`src/rtl/uart_rx_param.sv`:
```
// Parametrised oversampling UART receiver: synchronised input, start-bit glitch
// rejection, configurable width/parity/stop bits, parity/framing flags and break hold-off.
module uart_rx_param #(
    parameter int DATA_BITS  = 8,
    parameter int OVERSAMPLE = 16,
    parameter int PARITY     = 0,
    parameter int STOP_BITS  = 1
) (
    input  logic                 P_CLK,
    input  logic                 reset,
    input  logic                 i_RX,
    input  logic                 i_TICK,
    output logic [DATA_BITS-1:0] o_RX_DATA,
    output logic                 o_RX_VALID,
    output logic                 o_PARITY_ERR,
    output logic                 o_FRAME_ERR,
    output logic                 o_BUSY,
    output logic [2:0]           dbg_state
);
    localparam int TW = $clog2(OVERSAMPLE);
    localparam int BW = $clog2(DATA_BITS + 1);
    localparam logic [TW-1:0] TICK_MID  = TW'(OVERSAMPLE / 2 - 1);
    localparam logic [TW-1:0] TICK_LAST = TW'(OVERSAMPLE - 1);
    localparam logic [BW-1:0] BIT_LAST  = BW'(DATA_BITS - 1);
    localparam logic [BW-1:0] STOP_LAST = BW'(STOP_BITS - 1);

    // dbg_state encoding: 0 IDLE, 1 START, 2 DATA, 3 PARITY, 4 STOP, 5 BREAK
    typedef enum logic [2:0] {
        S_IDLE, S_START, S_DATA, S_PARITY, S_STOP, S_BREAK
    } state_t;

    state_t                 state, state_n;
    logic                   rx_meta, rx_s;
    logic [TW-1:0]          tick_cnt, tick_n;
    logic [BW-1:0]          bit_cnt, bit_n;
    logic [DATA_BITS-1:0]   shreg, shreg_n;
    logic                   par_acc, par_n;
    logic                   perr, perr_n;
    logic                   ferr, ferr_n;
    logic                   commit;

    assign dbg_state = state;

    always_ff @(posedge P_CLK or posedge reset) begin
        if (reset) begin
            rx_meta <= 1'b1;
            rx_s    <= 1'b1;
        end else begin
            rx_meta <= i_RX;
            rx_s    <= rx_meta;
        end
    end

    always_ff @(posedge P_CLK or posedge reset) begin
        if (reset) begin
            state    <= S_IDLE;
            tick_cnt <= '0;
            bit_cnt  <= '0;
            shreg    <= '0;
            par_acc  <= 1'b0;
            perr     <= 1'b0;
            ferr     <= 1'b0;
        end else begin
            state    <= state_n;
            tick_cnt <= tick_n;
            bit_cnt  <= bit_n;
            shreg    <= shreg_n;
            par_acc  <= par_n;
            perr     <= perr_n;
            ferr     <= ferr_n;
        end
    end

    always_comb begin
        state_n = state;
        tick_n  = tick_cnt;
        bit_n   = bit_cnt;
        shreg_n = shreg;
        par_n   = par_acc;
        perr_n  = perr;
        ferr_n  = ferr;
        commit  = 1'b0;
        case (state)
            S_IDLE: begin
                if (!rx_s) begin
                    state_n = S_START;
                    tick_n  = '0;
                end
            end
            S_START: begin
                if (i_TICK) begin
                    if (tick_cnt == TICK_MID) begin
                        // A line that is high again at mid start bit was only a glitch.
                        if (rx_s) begin
                            state_n = S_IDLE;
                        end else begin
                            state_n = S_DATA;
                            tick_n  = '0;
                            bit_n   = '0;
                            par_n   = 1'b0;
                            perr_n  = 1'b0;
                            ferr_n  = 1'b0;
                        end
                    end else begin
                        tick_n = tick_cnt + 1'b1;
                    end
                end
            end
            S_DATA: begin
                if (i_TICK) begin
                    if (tick_cnt == TICK_LAST) begin
                        tick_n  = '0;
                        shreg_n = {rx_s, shreg[DATA_BITS-1:1]};
                        par_n   = par_acc ^ rx_s;
                        if (bit_cnt == BIT_LAST) begin
                            bit_n   = '0;
                            state_n = (PARITY != 0) ? S_PARITY : S_STOP;
                        end else begin
                            bit_n = bit_cnt + 1'b1;
                        end
                    end else begin
                        tick_n = tick_cnt + 1'b1;
                    end
                end
            end
            S_PARITY: begin
                if (i_TICK) begin
                    if (tick_cnt == TICK_LAST) begin
                        tick_n  = '0;
                        bit_n   = '0;
                        perr_n  = (PARITY == 1) ? ~(par_acc ^ rx_s) : (par_acc ^ rx_s);
                        state_n = S_STOP;
                    end else begin
                        tick_n = tick_cnt + 1'b1;
                    end
                end
            end
            S_STOP: begin
                if (i_TICK) begin
                    if (tick_cnt == TICK_LAST) begin
                        tick_n = '0;
                        ferr_n = ferr | ~rx_s;
                        if (bit_cnt == STOP_LAST) begin
                            commit  = 1'b1;
                            bit_n   = '0;
                            state_n = rx_s ? S_IDLE : S_BREAK;
                        end else begin
                            bit_n = bit_cnt + 1'b1;
                        end
                    end else begin
                        tick_n = tick_cnt + 1'b1;
                    end
                end
            end
            S_BREAK: begin
                if (rx_s) state_n = S_IDLE;
            end
            default: state_n = S_IDLE;
        endcase
    end

    // Flags take ferr_n so the final stop sample is included in the same commit.
    always_ff @(posedge P_CLK or posedge reset) begin
        if (reset) begin
            o_RX_DATA    <= '0;
            o_RX_VALID   <= 1'b0;
            o_PARITY_ERR <= 1'b0;
            o_FRAME_ERR  <= 1'b0;
            o_BUSY       <= 1'b0;
        end else begin
            o_RX_VALID <= commit;
            o_BUSY     <= (state_n != S_IDLE);
            if (commit) begin
                o_RX_DATA    <= shreg;
                o_PARITY_ERR <= perr;
                o_FRAME_ERR  <= ferr_n;
            end
        end
    end
endmodule

```
`config.mk`:
```
export PLATFORM = asap7
export DESIGN_NAME = uart_rx_param
export DESIGN_NICKNAME = d
export VERILOG_FILES = /design/src/rtl/uart_rx_param.sv
export SDC_FILE = /design/constraint.sdc
export NUM_CORES = 1
export LEC_CHECK = 0
export BUFFER_PORTS_ARGS = -buffer_cell BUFx2_ASAP7_75t_R
export CAP_MARGIN = 20
export CORE_MARGIN = 2.5
export CORE_UTILIZATION = 60
export CORNER = WC
export DETAILED_ROUTE_END_ITERATION = 8
export GPL_TIMING_DRIVEN = 0
export PLACE_DENSITY = 0.81
export SETUP_SLACK_MARGIN = 15.0
export SYNTH_ARGS = -nofsm -noshare
export SYNTH_HDL_FRONTEND = slang
export SYNTH_SLANG_ARGS = --single-unit
export TNS_END_PERCENT = 50
```
`constraint.sdc`:
```
# times in ps, capacitances in fF
create_clock -name P_CLK -period 1110 [get_ports P_CLK]
set_input_delay 111 -clock P_CLK [delete_from_list [all_inputs] [get_ports P_CLK]]
set_output_delay 111 -clock P_CLK [all_outputs]
set_load 1 [all_outputs]
```
==> reports/metrics.csv, run 1 <==
metric;value;unit
arrival;346;ps
stdcell_area;33.5;um^2
netlist_area;28.3;um^2
core_area;44.1;um^2
htree_levels;2;
ios;19;
synth-seq-cells;36;
vias;2026;
final_core_util;0.760;
setup_tns;0;ps
slew_headroom;0.524;
crit_type;reg2out;
cts-root-buf;BUFx2;
avgSynthCellArea;0.145;um^2
wirelength;499;um
drt_first_pass_iters;3;
min_path_type;in2reg;
drt-m2-wl;187;um
cts_made_buffers;5;
post-cts-setup-buffers;0;
die_w;11.9;um
clkLatencyLatePin;81;ps
avgRoutedWirePerCell;1.64;um
m4_length;50;um
status;finished, final reports clean;
crit_fanout;10;
diodes;0;
synth_cells;195;
worstPathRequired;999;ps
final-setup-viol-count;0;
dr_wl_m3;247;um
clockBufferDepth;2;
die_h;11.9;um
grt.overflow.total;0;
ant_nets;0;
finalCritPeriodShare;0.412;
max_freq;2.19;GHz
fin_nets;260;
cap_violations;0;
crit_path_end_kind;output port;
area_growth;18.6;%
place_inst;297;
drv_slew;0;
drc;0;
cts_tree;built;
drive_gt1_frac;0.292;
cts.sinks;36;
clock_skew;9.44;ps
grt_max_degree;22;
rsz0062_at_grt;false;
synth_cell_types;34;
portBuffers;18;
die_area;141;um^2
grt_pass1_vias;1726;
routed_via_density;6.64;
cp-start-kind;register;
hold_buffers;0;
peakVddDrop;649;uV
first_iter_violations;65;
grt_usage;0.0442;
fp-row-count;24;
placed_cell_area;32.8;um^2
grt_pass1_wl;802;um
hpwl;373;um
synth_warnings;1;
max_slew.worst_pin.slew;152;ps
cellLeakagePower;340;nW
place_congestion;0.547;
hold_violations;0;
clk_pin_slew;58;ps
final_cells;305;
p_per_area;2590;nW/um^2
seq_area_frac_synth;0.483;
cts_resized;0;
period_minus_slack;457;ps
final_cell_mix;DFFASRHQNx1, TIEHIx1, BUFx2, INVx1, AND3x1;
start_util;0.641;
[state kept, by name, indices dropped and copies added, names as in the netlist, 3 cells and up]
register	cells
o_RX_DATA	8
shreg	8
bit_cnt	4
tick_cnt	4
dbg_state	3
[stage by stage]
step | power [mW] | hold slack (ps) | setup WS (ps)
6_report | 0.0867 | 23.4 | 653
3_3_place_gp | 0.0690 | 67.2 | 670
2_1_floorplan | 0.0650 | 67.2 | 687
5_1_grt | 0.0898 | 15.1 | 641
4_1_cts | 0.0866 | 21.9 | 655
3_5_place_dp | 0.0694 | 68.5 | 668
[cell type report]
type	instances	area, um^2
clock buffer	6	0.569
tie	36	1.57
timing repair buffer	19	1.57
fill	240	10.6
inverter	29	1.31
multi-input combinational	120	12.4
buffer	9	0.860
sequential	36	13.6
tap	48	1.40
clock inverter	2	0.160
[critical path, cell delays in order (launching register included)]
cell,delay (ps)
DFFASRHQNx1,136
BUFx5,66
INVx1,26
BUFx2,35
[final timing paths]
path,endpoint,slack (ps),cells past startpoint,from
max in group asynchronous,bit_cnt[0],961,3,reset
setup reg to reg,bit_cnt[1],663,6,tick_cnt[1]
hold / removal,rx_meta,23,1,i_RX
min in group asynchronous,o_BUSY,45,2,reset
setup / recovery,dbg_state[2],653,3,dbg_state[2]
hold reg to reg,rx_s,67,1,rx_meta
[power by group]
group / internal (mW) / leakage, nW / switching (mW)
sequential: 0.0305 / 87.6 / 0.00521
combinational: 0.0166 / 241 / 0.0162
clock: 0.00726 / 11.4 / 0.0106
[layer usage]
layer  share of wire  track usage  vias to the layer above
M3              0.49       0.0835                      118
M6                 0            0                        0
M7                 0            0                        -
M4              0.10       0.0194                       19
M2              0.37       0.0997                     1140
M5             0.028       0.0130                        0
M1                 -            -                      749
[cell usage after synthesis]
cell	instances	area share
TIEHIx1	1	0.0015
AO211x2	1	0.0083
OA21x2	17	0.061
OA211x2	3	0.012
OR4x2	1	0.0041
NOR2x1	5	0.015
AND5x1	1	0.0041
NAND2x2	1	0.0052
MAJx2	1	0.0046
OAI22x1	1	0.0052
INVx2	2	0.0041
AND4x1	4	0.014
OR4x1	2	0.0072
DFFASRHQNx1	36	0.48
XNOR2x2	1	0.0057
XOR2x2	1	0.0057
NOR2x2	1	0.0052
BUFx2	5	0.013
AND3x1	18	0.056
AND2x2	7	0.022
NAND2x1	12	0.037
OAI21x1	2	0.0083
AO221x1	4	0.021
BUFx6f	2	0.010
OR2x2	2	0.0062
INVx1	27	0.042
AO32x1	2	0.0083
AOI21x1	11	0.045
BUFx5	1	0.0041
BUFx3	1	0.0031
AO21x1	10	0.031
NOR3x1	1	0.0057
AOI211x1	2	0.012
OR3x1	9	0.028
[logic make-up after synthesis]
kind of cell,share of synthesized area
compound gates,0.213
xor+xnor,0.0114
fa+ha+maj,0.00464
buf+inv,0.0764
flops,0.483
other cells,0.00155
simple gates,0.210
(Power assumes the default switching activity.)
==> run 2, diff against run 1 <==
--- a/config.mk
+++ b/config.mk
@@ -5,14 +5,15 @@
 export SDC_FILE = /design/constraint.sdc
 export NUM_CORES = 1
 export LEC_CHECK = 0
+export ABC_AREA = 1
 export BUFFER_PORTS_ARGS = -buffer_cell BUFx2_ASAP7_75t_R
 export CAP_MARGIN = 20
 export CORE_MARGIN = 2.5
-export CORE_UTILIZATION = 60
+export CORE_UTILIZATION = 54
 export CORNER = WC
 export DETAILED_ROUTE_END_ITERATION = 8
 export GPL_TIMING_DRIVEN = 0
-export PLACE_DENSITY = 0.81
+export PLACE_DENSITY = 0.77
 export SETUP_SLACK_MARGIN = 15.0
 export SYNTH_ARGS = -nofsm -noshare
 export SYNTH_HDL_FRONTEND = slang
==> constraint.sdc (replaced) <==
# times in ps, capacitances in fF
create_clock -name P_CLK -period 410 [get_ports P_CLK]
set_input_delay 41 -clock P_CLK [delete_from_list [all_inputs] [get_ports P_CLK]]
set_output_delay 41 -clock P_CLK [all_outputs]
set_load 1 [all_outputs]
==> run 2 against run 1 <==
  * Die area rose by 15%
  * Count of clock-buffer cells in the layout is the same
  * Non-clock buffer count up 22
  * Sequential power rose to 3.1 times the previous value
  * First-iteration DRC count down 55%
  * Worst hold slack improved by 5.9 ps
  * Cell area increased by 18%
  * Total power increased to 3.4 times the previous value
  * Worst setup slack got worse by 630 ps
  * Via count rose by 4.6%
  * Sequential cell count stayed put
  * Clock skew down 1.5 ps
==> reports/metrics.csv, run 2 <==
metric;value;unit
synthSimpleGateAreaFrac;0.259;
drive_gt1_frac;0.289;
crit_fanout;8;
synth_flop_cell;DFFASRHQNx1;
yosys.area_share.adder;0;
synth_compound_area_frac;0.196;
synth_xor_area_frac;0.0150;
peakVddDrop;1520;uV
synth_most_common_cell;INVx1;
period_minus_slack;386;ps
p_int;175;uW
synth_warnings;1;
grt_pass1_wl;876;um
crit_chain;NOR2x2, NAND2x2, BUFx2, INVx1, AND3x1, AO21x1;
diodes;0;
multi_input_area;15.2;um^2
netlist_area;32.1;um^2
crit_type;reg2reg;
hold_slack;29.3;ps
synth_top_area_frac;0.426;
htree_levels;2;
slew_headroom;0.576;
grt_pass1_vias;1903;
slowest_delay;119;ps
crit_family;simple AND/OR/NAND/NOR gates;
synth_commonest_cells;INVx1, DFFASRHQNx1, NOR2x1;
portBuffers;17;
p_seq_frac;0.377;
rsz0062_at_grt;false;
p_comb_frac;0.462;
clkLatencyLatePin;80;ps
area_growth;23.3;%
ff_latch_area;13.6;um^2
grt.overflow.total;0;
die_w;12.7;um
die_area;161;um^2
wirelength;549;um
grt_usage;0.0406;
synth_cells;231;
ios;19;
drv_slew;0;
sw_frac_of_total;0.413;
p_per_area;7540;nW/um^2
clock_skew;7.95;ps
drc;0;
synth-seq-cells;36;
vias;2120;
cp_num_buf_inv;2;
synth_comb_area_leader;simple AND/OR/NAND/NOR gates;
reg2reg_slack;24;ps
place_congestion;0.538;
crit_path_end_kind;register;
cts.sinks;36;
top_regs;o_RX_DATA: 8 flops, shreg: 8 flops;
drt_first_pass_iters;2;
grt_max_degree;22;
setup_tns;0;ps
hpwl;417;um
synth_cell_types;31;
min_path_type;in2reg;
clkPwrFrac;0.160;
ant_nets;0;
cp-start-kind;register;
avgRoutedWirePerCell;1.48;um
final-setup-viol-count;0;
hold_violations;0;
synth_largest_area_cell;DFFASRHQNx1;
clk_pin_slew;53;ps
max_freq;2.59;GHz
arrival;439;ps
nFillCells;311;
cellLeakagePower;423;nW
start_util;0.578;
routed_via_density;5.70;
crit_path_top_delay_cell;DFFASRHQNx1;
clockBufferDepth;2;
synth_area_leaders;DFFASRHQNx1, OAI21x1, NOR2x1, INVx1, AO21x1;
cts_tree;built;
cts-root-buf;BUFx2;
final_cell_mix;BUFx2, INVx1, DFFASRHQNx1, TIEHIx1, NOR2x1;
seq_area_frac_synth;0.426;
status;finished, final reports clean;
die_h;12.7;um
fp-row-count;27;
cts_made_buffers;5;
worstPathRequired;463;ps
cap_violations;0;
fin_nets;321;
switchingPower;123;uW
finalCritPeriodShare;0.941;
avgSynthCellArea;0.139;um^2
final_common_cell;BUFx2;
first_iter_violations;29;
max_slew.worst_pin.slew;136;ps
core_area;55.5;um^2
synthArstFlopShare;1.00;
run 2: tightest hold or removal path, stage by stage:
cell	delay (ps)
BUFx2	20
BUFx8	34
AO31x2	31
NAND2x1	13
run 2: logic make-up after synthesis:
kind of cell	after synthesis
AND/OR/NAND/NOR	78
AO/OA/AOI/OAI	57
buffers and inverters	56
flip-flops	36
XOR/XNOR	3
other	1
run 2: per-layer routing:
metal / vias up / track usage / wire, um
M7: - / 0 / 0
M6: 0 / 0 / 0
M5: 0 / 0.00892 / 8
M4: 15 / 0.0134 / 40
M3: 77 / 0.0843 / 291
M2: 1177 / 0.0894 / 209
M1: 851 / - / -
run 2: what timing repair did:
| item | in CTS | in global routing |
|---|---|---|
| hold buffers | 3 | 3 |
| resized for setup | 0 | 3 |
| setup buffers | 4 | 16 |
| cloned | 0 | 0 |
| pin swaps | 2 | 5 |
| hold endpoints to repair | 16 | 6 |
| setup endpoints to repair | 13 | 22 |
run 2: cell type report:
cell class                      instances  share of cell area
Clock buffer                            6              0.0144
Buffer                                  6              0.0251
Tap cell                               54              0.0398
Tie cell                               36              0.0398
Clock inverter                          2             0.00406
Timing Repair Buffer                   44              0.0882
Inverter                               50              0.0590
Sequential cell                        36               0.345
Multi-Input combinational cell        138               0.384
run 2: path summary, 6_finish.rpt:
kind / cells after the start / endpoint / from
worst max-delay path: 6 / shreg[0] / tick_cnt[1]
worst min-delay path: 4 / par_acc / i_TICK
worst max register to register: 6 / shreg[0] / tick_cnt[1]
worst min register to register: 1 / rx_s / rx_meta
max in group asynchronous: 5 / ferr / reset
min in group asynchronous: 4 / o_RX_VALID / reset
run 2: metrics by stage:
stage	power, mW	utilization	area (um^2)	instances	setup WS [ps]
after floorplan	0.225	-	33.6	266	34.9
after global placement	0.237	0.656	36.4	337	12.2
after detailed placement	0.239	0.661	36.7	338	11.2
after CTS	0.289	0.683	37.9	353	11.5
after global routing	0.311	0.712	39.5	372	13.0
final	0.298	0.712	39.5	372	24.1
run 2: power by group through the flow:
| stage | sequential (mW) | clock (mW) | combinational (mW) |
|---|---|---|---|
| finish | 0.112 | 0.0478 | 0.138 |
| global route | 0.114 | 0.0526 | 0.145 |
| CTS | 0.113 | 0.0489 | 0.127 |
| detailed placement | 0.115 | 0 | 0.124 |
| global placement | 0.115 | 0 | 0.122 |
| floorplan | 0.114 | 0 | 0.111 |
==> run 3, diff against run 2 <==
--- a/config.mk
+++ b/config.mk
@@ -9,11 +9,11 @@
 export BUFFER_PORTS_ARGS = -buffer_cell BUFx2_ASAP7_75t_R
 export CAP_MARGIN = 20
 export CORE_MARGIN = 2.5
-export CORE_UTILIZATION = 54
+export CORE_UTILIZATION = 29
 export CORNER = WC
 export DETAILED_ROUTE_END_ITERATION = 8
 export GPL_TIMING_DRIVEN = 0
-export PLACE_DENSITY = 0.77
+export PLACE_DENSITY = 0.47
 export SETUP_SLACK_MARGIN = 15.0
 export SYNTH_ARGS = -nofsm -noshare
 export SYNTH_HDL_FRONTEND = slang
==> run 3 against run 2 <==
  * Global-route usage shrank 1.1 points
  * Count of clock-buffer cells in the layout grew 1
  * Clock skew rose by 0.97 ps
  * Clock power grew 5.4%
  * Non-clock buffer count fell by 1
  * First-iteration DRC count up 34%
  * Die area rose by 49%
  * Worst setup slack got worse by 0.85 ps
  * Cell count up 5.6%
  * Critical path depth increased by 2
  * Maximum frequency shrank 0.22%
  * Critical path type unchanged
  * Largest cell class unchanged
==> reports/metrics.csv, run 3 (synthesis results as in run 2) <==
metric;value;unit
crit_path_end_kind;register;
area_growth;25.9;%
status;finished, final reports clean;
clkPwrFrac;0.166;
min_path_type;in2async;
vias;2034;
hold_violations;0;
cts_tree;built;
core_area;107;um^2
finalCritPeriodShare;0.943;
globalRoute.busiestLayer;M2;
avgRoutedWirePerCell;1.47;um
final_common_cell;INVx1;
die_h;15.5;um
drt_first_pass_iters;4;
top_regs;o_RX_DATA: 8 flops, shreg: 8 flops;
cts-root-buf;BUFx2;
arrival;436;ps
fp-row-count;38;
ant_nets;0;
die_area;241;um^2
hpwl;449;um
sw_frac_of_total;0.405;
crit_fanout;6;
max_slew.worst_pin.slew;137;ps
htree_levels;2;
rsz0062_at_grt;true;
p_seq_frac;0.371;
drc;0;
power;303;uW
max_freq;2.59;GHz
ios;19;
drv_slew;0;
nFillCells;594;
p_int;180;uW
routed_via_density;5.18;
gr-usage-m3;0.0589;
portBuffers;17;
cp-start-kind;register;
drive_gt1_frac;0.293;
place_congestion;0.531;
cellLeakagePower;429;nW
wirelength;576;um
cap_violations;0;
use_m4;0.00935;
clkLatencyLatePin;78;ps
crit_type;reg2reg;
cts.sinks;36;
grt_usage;0.0299;
die_w;15.5;um
first_iter_violations;39;
clockBufferDepth;2;
grt_pass1_wl;957;um
grt.m2_usage;0.0687;
clk_pin_slew;55;ps
clock_skew;8.92;ps
p_comb_frac;0.462;
p_per_area;7500;nW/um^2
diodes;0;
setup_tns;0;ps
grt_pass1_vias;1918;
start_util;0.298;
switchingPower;123;uW
fin_nets;320;
period_minus_slack;387;ps
grt.overflow.total;0;
cts_made_buffers;5;
final-setup-viol-count;0;
grt_max_degree;20;
peakVddDrop;1700;uV
final_cell_mix;INVx1, BUFx2, DFFASRHQNx1, TIEHIx1, NOR2x1;
slew_headroom;0.572;
worstPathRequired;459;ps
## run 3: worst paths after layout
check | startpoint | end | slack, ps | cells after the start
worst max-delay path | tick_cnt[1] | o_RX_DATA[7] | 23 | 8
min in group P_CLK | i_TICK | par_acc | 9 | 3
worst max register to register | tick_cnt[1] | o_RX_DATA[7] | 23 | 8
worst min-delay path | reset | o_RX_DATA[3] | 9 | 3
worst min register to register | rx_meta | rx_s | 68 | 1
max in group asynchronous | reset | rx_s | 280 | 4
## run 3: layout make-up
cell class | count | area (um^2) | share of cell area
Tap cell | 76 | 2.22 | 0.0549
Clock buffer | 7 | 0.714 | 0.0177
Timing Repair Buffer | 43 | 3.47 | 0.0860
Multi-Input combinational cell | 138 | 15.3 | 0.380
Buffer | 6 | 0.991 | 0.0246
Inverter | 50 | 2.36 | 0.0585
Tie cell | 36 | 1.57 | 0.0390
Clock inverter | 1 | 0.0729 | 0.00181
Sequential cell | 36 | 13.6 | 0.338
## run 3: per-stage QoR
step / setup WS, ps / hold slack, ps / cell area [um^2] / cells / util
finish: 23.2 / 8.67 / 40.4 / 393 / 0.376
global route: 10.6 / 1.31 / 40.4 / 393 / 0.376
CTS: 9.55 / 1.98 / 38.8 / 377 / 0.361
detailed placement: 7.12 / 48.2 / 37.3 / 360 / 0.347
global placement: 6.75 / 47.8 / 37.0 / 359 / 0.345
floorplan: 34.9 / 22.1 / 33.6 / 266 / -
## run 3: timing repair
action | 4_1_cts | 5_1_grt
hold buffers | 3 | 1
endpoints found under the setup margin | 19 | 22
setup buffers | 6 | 15
pin swaps | 3 | 7
cloned | 0 | 0
resized for setup | 0 | 6
hold endpoints to repair | 18 | 1
## run 3: per-layer routing
metal / vias up / routed length (um)
M7: - / 0
M6: 0 / 0
M5: 0 / 10
M4: 15 / 21
M3: 30 / 288
M2: 1141 / 256
M1: 848 / -
## run 3: power groups by stage
stage / sequential, mW / combinational (mW) / clock (mW)
2_1_floorplan: 0.114 / 0.111 / 0
3_3_place_gp: 0.116 / 0.123 / 0
3_5_place_dp: 0.115 / 0.124 / 0
4_1_cts: 0.113 / 0.129 / 0.0529
5_1_grt: 0.114 / 0.149 / 0.0552
6_report: 0.112 / 0.140 / 0.0504
## run 3: critical path, cell delays in order, from the launching register on
cell	delay [ps]
DFFASRHQNx1	112
NOR2x2	45
NAND2x2	40
NOR2x2	28
AND3x1	31
BUFx6f	32
BUFx3	29
NOR2x1	14
AO21x1	25
